--- src/rtl/reg_wb_arbiter.sv ---
// rtl/reg_wb_arbiter.sv - register-file write-port arbiter with post-reset clear sequence
module reg_wb_arbiter #(
    parameter int WORD       = 64,
    parameter int INIT_CLEAR = 1,
    parameter int ZR_IDX     = 31
) (
    input  logic            clk,
    input  logic            rst_n,
    input  logic            dbg_valid,
    input  logic [4:0]      dbg_reg,
    input  logic [WORD-1:0] dbg_data,
    output logic            dbg_ready,
    input  logic            alu_valid,
    input  logic [4:0]      alu_reg,
    input  logic [WORD-1:0] alu_data,
    output logic            alu_ready,
    input  logic            mem_valid,
    input  logic [4:0]      mem_reg,
    input  logic [WORD-1:0] mem_data,
    output logic            mem_ready,
    output logic            RegWrite,
    output logic [4:0]      w_reg,
    output logic [WORD-1:0] w_data,
    output logic            init_done
);

    localparam logic [0:0] ST_CLEAR = 1'b0;
    localparam logic [0:0] ST_RUN   = 1'b1;
    localparam logic       LG_ALU   = 1'b0;
    localparam logic       LG_MEM   = 1'b1;
    localparam logic [4:0] ZR       = ZR_IDX[4:0];
    localparam logic [4:0] LAST_CLR = 5'd30;
    localparam logic [0:0] ST_RESET = (INIT_CLEAR != 0) ? ST_CLEAR : ST_RUN;

    logic [0:0]      state;
    logic [4:0]      cnt;
    logic            last_grant;
    logic            run;
    logic            grant_dbg;
    logic            grant_alu;
    logic            grant_mem;
    logic            handshake;
    logic [4:0]      sel_reg;
    logic [WORD-1:0] sel_data;

    assign run = (state == ST_RUN);

    // Debug always wins; on an ALU/MEM tie the port not granted last goes next.
    always_comb begin
        grant_dbg = run && dbg_valid;
        grant_alu = run && !dbg_valid && alu_valid && (!mem_valid || last_grant == LG_MEM);
        grant_mem = run && !dbg_valid && mem_valid && (!alu_valid || last_grant == LG_ALU);
        handshake = grant_dbg || grant_alu || grant_mem;
        sel_reg   = '0;
        sel_data  = '0;
        if (grant_dbg) begin
            sel_reg  = dbg_reg;
            sel_data = dbg_data;
        end else if (grant_alu) begin
            sel_reg  = alu_reg;
            sel_data = alu_data;
        end else if (grant_mem) begin
            sel_reg  = mem_reg;
            sel_data = mem_data;
        end
    end

    assign dbg_ready = grant_dbg;
    assign alu_ready = grant_alu;
    assign mem_ready = grant_mem;

    always_ff @(posedge clk or negedge rst_n) begin
        if (!rst_n) begin
            state      <= ST_RESET;
            cnt        <= '0;
            last_grant <= LG_MEM;
            RegWrite   <= 1'b0;
            w_reg      <= '0;
            w_data     <= '0;
            init_done  <= 1'b0;
        end else if (state == ST_CLEAR) begin
            RegWrite  <= 1'b1;
            w_reg     <= cnt;
            w_data    <= '0;
            cnt       <= cnt + 5'd1;
            if (cnt == LAST_CLR) begin
                state     <= ST_RUN;
                init_done <= 1'b1;
            end
        end else begin
            init_done <= 1'b1;
            // XZR writes complete the handshake but never reach the register file.
            if (handshake && sel_reg != ZR) begin
                RegWrite <= 1'b1;
                w_reg    <= sel_reg;
                w_data   <= sel_data;
            end else begin
                RegWrite <= 1'b0;
            end
            if (grant_alu) last_grant <= LG_ALU;
            if (grant_mem) last_grant <= LG_MEM;
        end
    end

endmodule

--- config.mk ---
export PLATFORM = asap7
export DESIGN_NAME = reg_wb_arbiter
export DESIGN_NICKNAME = d
export VERILOG_FILES = /design/src/rtl/reg_wb_arbiter.sv
export SDC_FILE = /design/constraint.sdc
export NUM_CORES = 1
export LEC_CHECK = 0
export ABC_AREA = 1
export BUFFER_PORTS_ARGS = -buffer_cell BUFx2_ASAP7_75t_R
export CAP_MARGIN = 0
export CORE_MARGIN = 0.5
export CORE_UTILIZATION = 44
export CORNER = TC
export CTS_CLUSTER_SIZE = 24
export DETAILED_ROUTE_END_ITERATION = 16
export GPL_TIMING_DRIVEN = 0
export HOLD_SLACK_MARGIN = 5.0
export PLACE_DENSITY = 0.87
export SETUP_SLACK_MARGIN = 50.0
export SLEW_MARGIN = 15
export SYNTH_ARGS = -nofsm -noshare
export SYNTH_HDL_FRONTEND = slang
export SYNTH_SLANG_ARGS = --single-unit
--- constraint.sdc ---
# times in ps, capacitances in fF
create_clock -name clk -period 297 [get_ports clk]
set_input_delay 44.55 -clock clk [delete_from_list [all_inputs] [get_ports clk]]
set_output_delay 44.55 -clock clk [all_outputs]
set_load 5 [all_outputs]
==> impl_metrics.ini <==
[run_status]
status = finished, violations left
violations = negative setup slack

[setup_path]
slowest_delay_ps = 65
worstSetupPathDepth = 12
cp_num_buf_inv = 5
reg2regPathDepth = 12
rr_endpoint = w_reg[3]
cp_cell_sequence = BUFx6f > NOR2x2 > BUFx6f > AND4x1 > NOR2x1 > INVx1 > NAND2x1 > OAI21x1 > BUFx6f > BUFx6f > NOR2x1 > NOR2x1
critical_path_class = reg2reg
r2r_start = run
start_kind = flip-flop
end_kind = flip-flop
critPathMaxFanout = 10
crit_end = w_reg[3]
cp-startpoint = run
ff2ff_setup_slack_ps = -36
crit_family = buffers and inverters
critPathMostFrequentCell = BUFx6f
critical_path_arrival_ps = 381
slowest_stage = DFFASRHQNx1
worstPathRequired_ps = 345

[synth]
syn-instance-count = 614
synth_top_area_frac = 0.376
synth_comb_area_leader = compound AO/OA/AOI/OAI gates
synthDistinctLibCells = 24
yosysWarningCount = 1
synth_top_cell_by_area = DFFASRHQNx1
seq_area_frac_synth = 0.376
synth-seq-cells = 78
synth_compound_area_frac = 0.278
synth.area.top_cells = DFFASRHQNx1 38%, NOR2x1 16%, AOI21x1 11%
syn_area_um2 = 78.7
synth.avg_cell_area_um2 = 0.128
synth_fa_ha_area_frac = 0
synth-xor-area-share = 0.00815
yosys.area_share.simple = 0.233

[final_layout]
layout.cells.most_common = BUFx2
finish.utilization = 0.652
antenna_cells = 0
instances_no_fill = 1119
fillers = 942
layout_common_cells = 304 x BUFx2, 143 x NOR2x1, 86 x INVx1
final_net_count = 1228
regArea_um2 = 29.6
multi_input_area_um2 = 41.5
drive_gt1_frac = 0.392
largest_reg_flops = 64
area_delta_synth_final_pct = 45.4
stdcell_area_um2 = 115

[pwr]
p_switching_w = 0.000356
swShare = 0.403
p_comb_frac = 0.445
intPower_w = 0.000528
p_leak_nw = 89.8
p_total_w = 0.000884
p_per_area_mw_per_mm2 = 7720
clkPwrFrac = 0.209
irDropWorstVdd_v = 0.00277
seq_power_share = 0.346

[global_routing]
grt.overflow.total = 0
grt_first_pass_wirelength_mm = 3.38
grt_pass1_vias = 7036
grt_start_max_net_pins = 39
grt_use_m4 = 0.0467
m2_usage = 0.290
top_usage_layer = M2
grt_use_m3 = 0.255
track_usage = 0.129

[detailed_routing]
wl_per_cell_um = 1.98
via_count = 7265
routed_wl_mm = 2.22
drt_iter0_markers = 152
drcViolationCount = 0
drtPass1Iterations = 4
viasPerCell = 6.49
antenna_left = 0

[timing]
finalCritPeriodShare = 1.12
fin_crit_ps = 333
finalWorstSetupSlack_ps = -36.2
hold_violations = 0
finalSetupTns_ps = -2340
slew_violations = 0
worst_pin_slew_ps = 65.8
fmax_mhz = 3000
slew_headroom = 0.794
rsz0062_at_grt = yes
setup_viol = 73
skew_ps = 4.59

[die]
die_area_um2 = 207
rows = 49
initial_core_util = 0.448
die_x_um = 14.4
core_area_um2 = 176
ios = 286
die_y_um = 14.4

[place]
post-dp-hpwl_mm = 1.71
place_area_um2 = 107
port_buffers = 284
routabilityCongestion = 0.593
placedCellCount = 1075

[clocking]
clk_pin_slew_ps = 29
clock_path_buffers = 2
clock_sinks = 78
numCtsBuffers = 9
htreeDepth = 3
cts_tree = done
insertion_delay_ps = 64
cts_root_buffer = BUFx4

[worst_hold_path]
min_path_type = in2reg

[job]
drv_cap = 0
[power by group through the flow]
stage	sequential [W]	clock (W)	combinational [W]
2_1_floorplan	0.000313	0	0.000245
3_3_place_gp	0.000314	0	0.000359
3_5_place_dp	0.000314	0	0.000365
4_1_cts	0.000306	0.000188	0.000381
5_1_grt	0.000308	0.000197	0.000409
6_report	0.000306	0.000185	0.000393
[routing by layer]
layer / routed length (µm) / part of all wire
M3: 1030 / 0.46
M6: 0 / 0
M7: 0 / 0
M2: 759 / 0.34
M5: 120 / 0.054
M4: 307 / 0.14
[tightest hold or removal path: cells and delay by family]
kind                   cells  cell delay (ps)
buffers and inverters      1               15
AOI/OAI and AO/OA          1               20
and+or+nand+nor            2               19
[cell type report]
class,count,area share
sequential,78,0.258
clock buffer,9,0.00802
multi-input combinational,397,0.362
inverter,90,0.0354
timing repair buffer,314,0.220
buffer,48,0.0556
clock inverter,7,0.00522
tie,78,0.0298
tap,98,0.0250
[synth_stat cells]
| library cell | instances |
|---|---|
| AND2x2 | 2 |
| AND3x1 | 31 |
| AND4x1 | 2 |
| AO21x1 | 46 |
| AO221x1 | 26 |
| AO22x1 | 38 |
| AOI21x1 | 72 |
| BUFx2 | 37 |
| BUFx3 | 1 |
| BUFx6f | 10 |
| DFFASRHQNx1 | 78 |
| INVx1 | 87 |
| INVx2 | 3 |
| NAND2x1 | 15 |
| NAND3x1 | 4 |
| NOR2x1 | 147 |
| NOR2x2 | 2 |
| OA21x2 | 1 |
| OAI21x1 | 5 |
| OR2x2 | 1 |
| OR3x1 | 1 |
| TIEHIx1 | 1 |
| XNOR2x2 | 1 |
| XOR2x2 | 3 |
[stage by stage]
stage | hold slack (ps) | worst slack, ps
after detailed placement | 39.3 | -63.7
final | 14.7 | -36.2
after floorplan | 17.9 | -18.5
after global routing | 11.5 | -44.5
after CTS | 13.3 | -36.4
after global placement | 69.4 | -57.9
[worst min-delay path by stage]
stage / start / end / slack [ps] / cells after the start
global placement: w_data[10] / w_data[10] / 69 / 3
finish: dbg_data[62] / w_data[62] / 15 / 4
floorplan: rst_n / last_grant / 18 / 0
global route: dbg_data[62] / w_data[62] / 11 / 4
detailed placement: rst_n / w_data[1] / 39 / 1
CTS: dbg_data[62] / w_data[62] / 13 / 4
[timing repair]
item                                   CTS  global route
setup endpoints to repair               74            73
endpoints found under the hold margin   78             0
hold buffers                             3             0
gates resized for setup                 43            39
cloned                                   0             1
pin swaps                                9            24
setup buffers                           17             7
[logic make-up after synthesis]
| group | after synthesis |
|---|---|
| AOI/OAI and AO/OA | 188 |
| xor gates and xnor gates | 4 |
| buffers and inverters | 138 |
| DFF | 78 |
| other | 1 |
| and+or+nand+nor | 205 |
(Power assumes the default switching activity.)
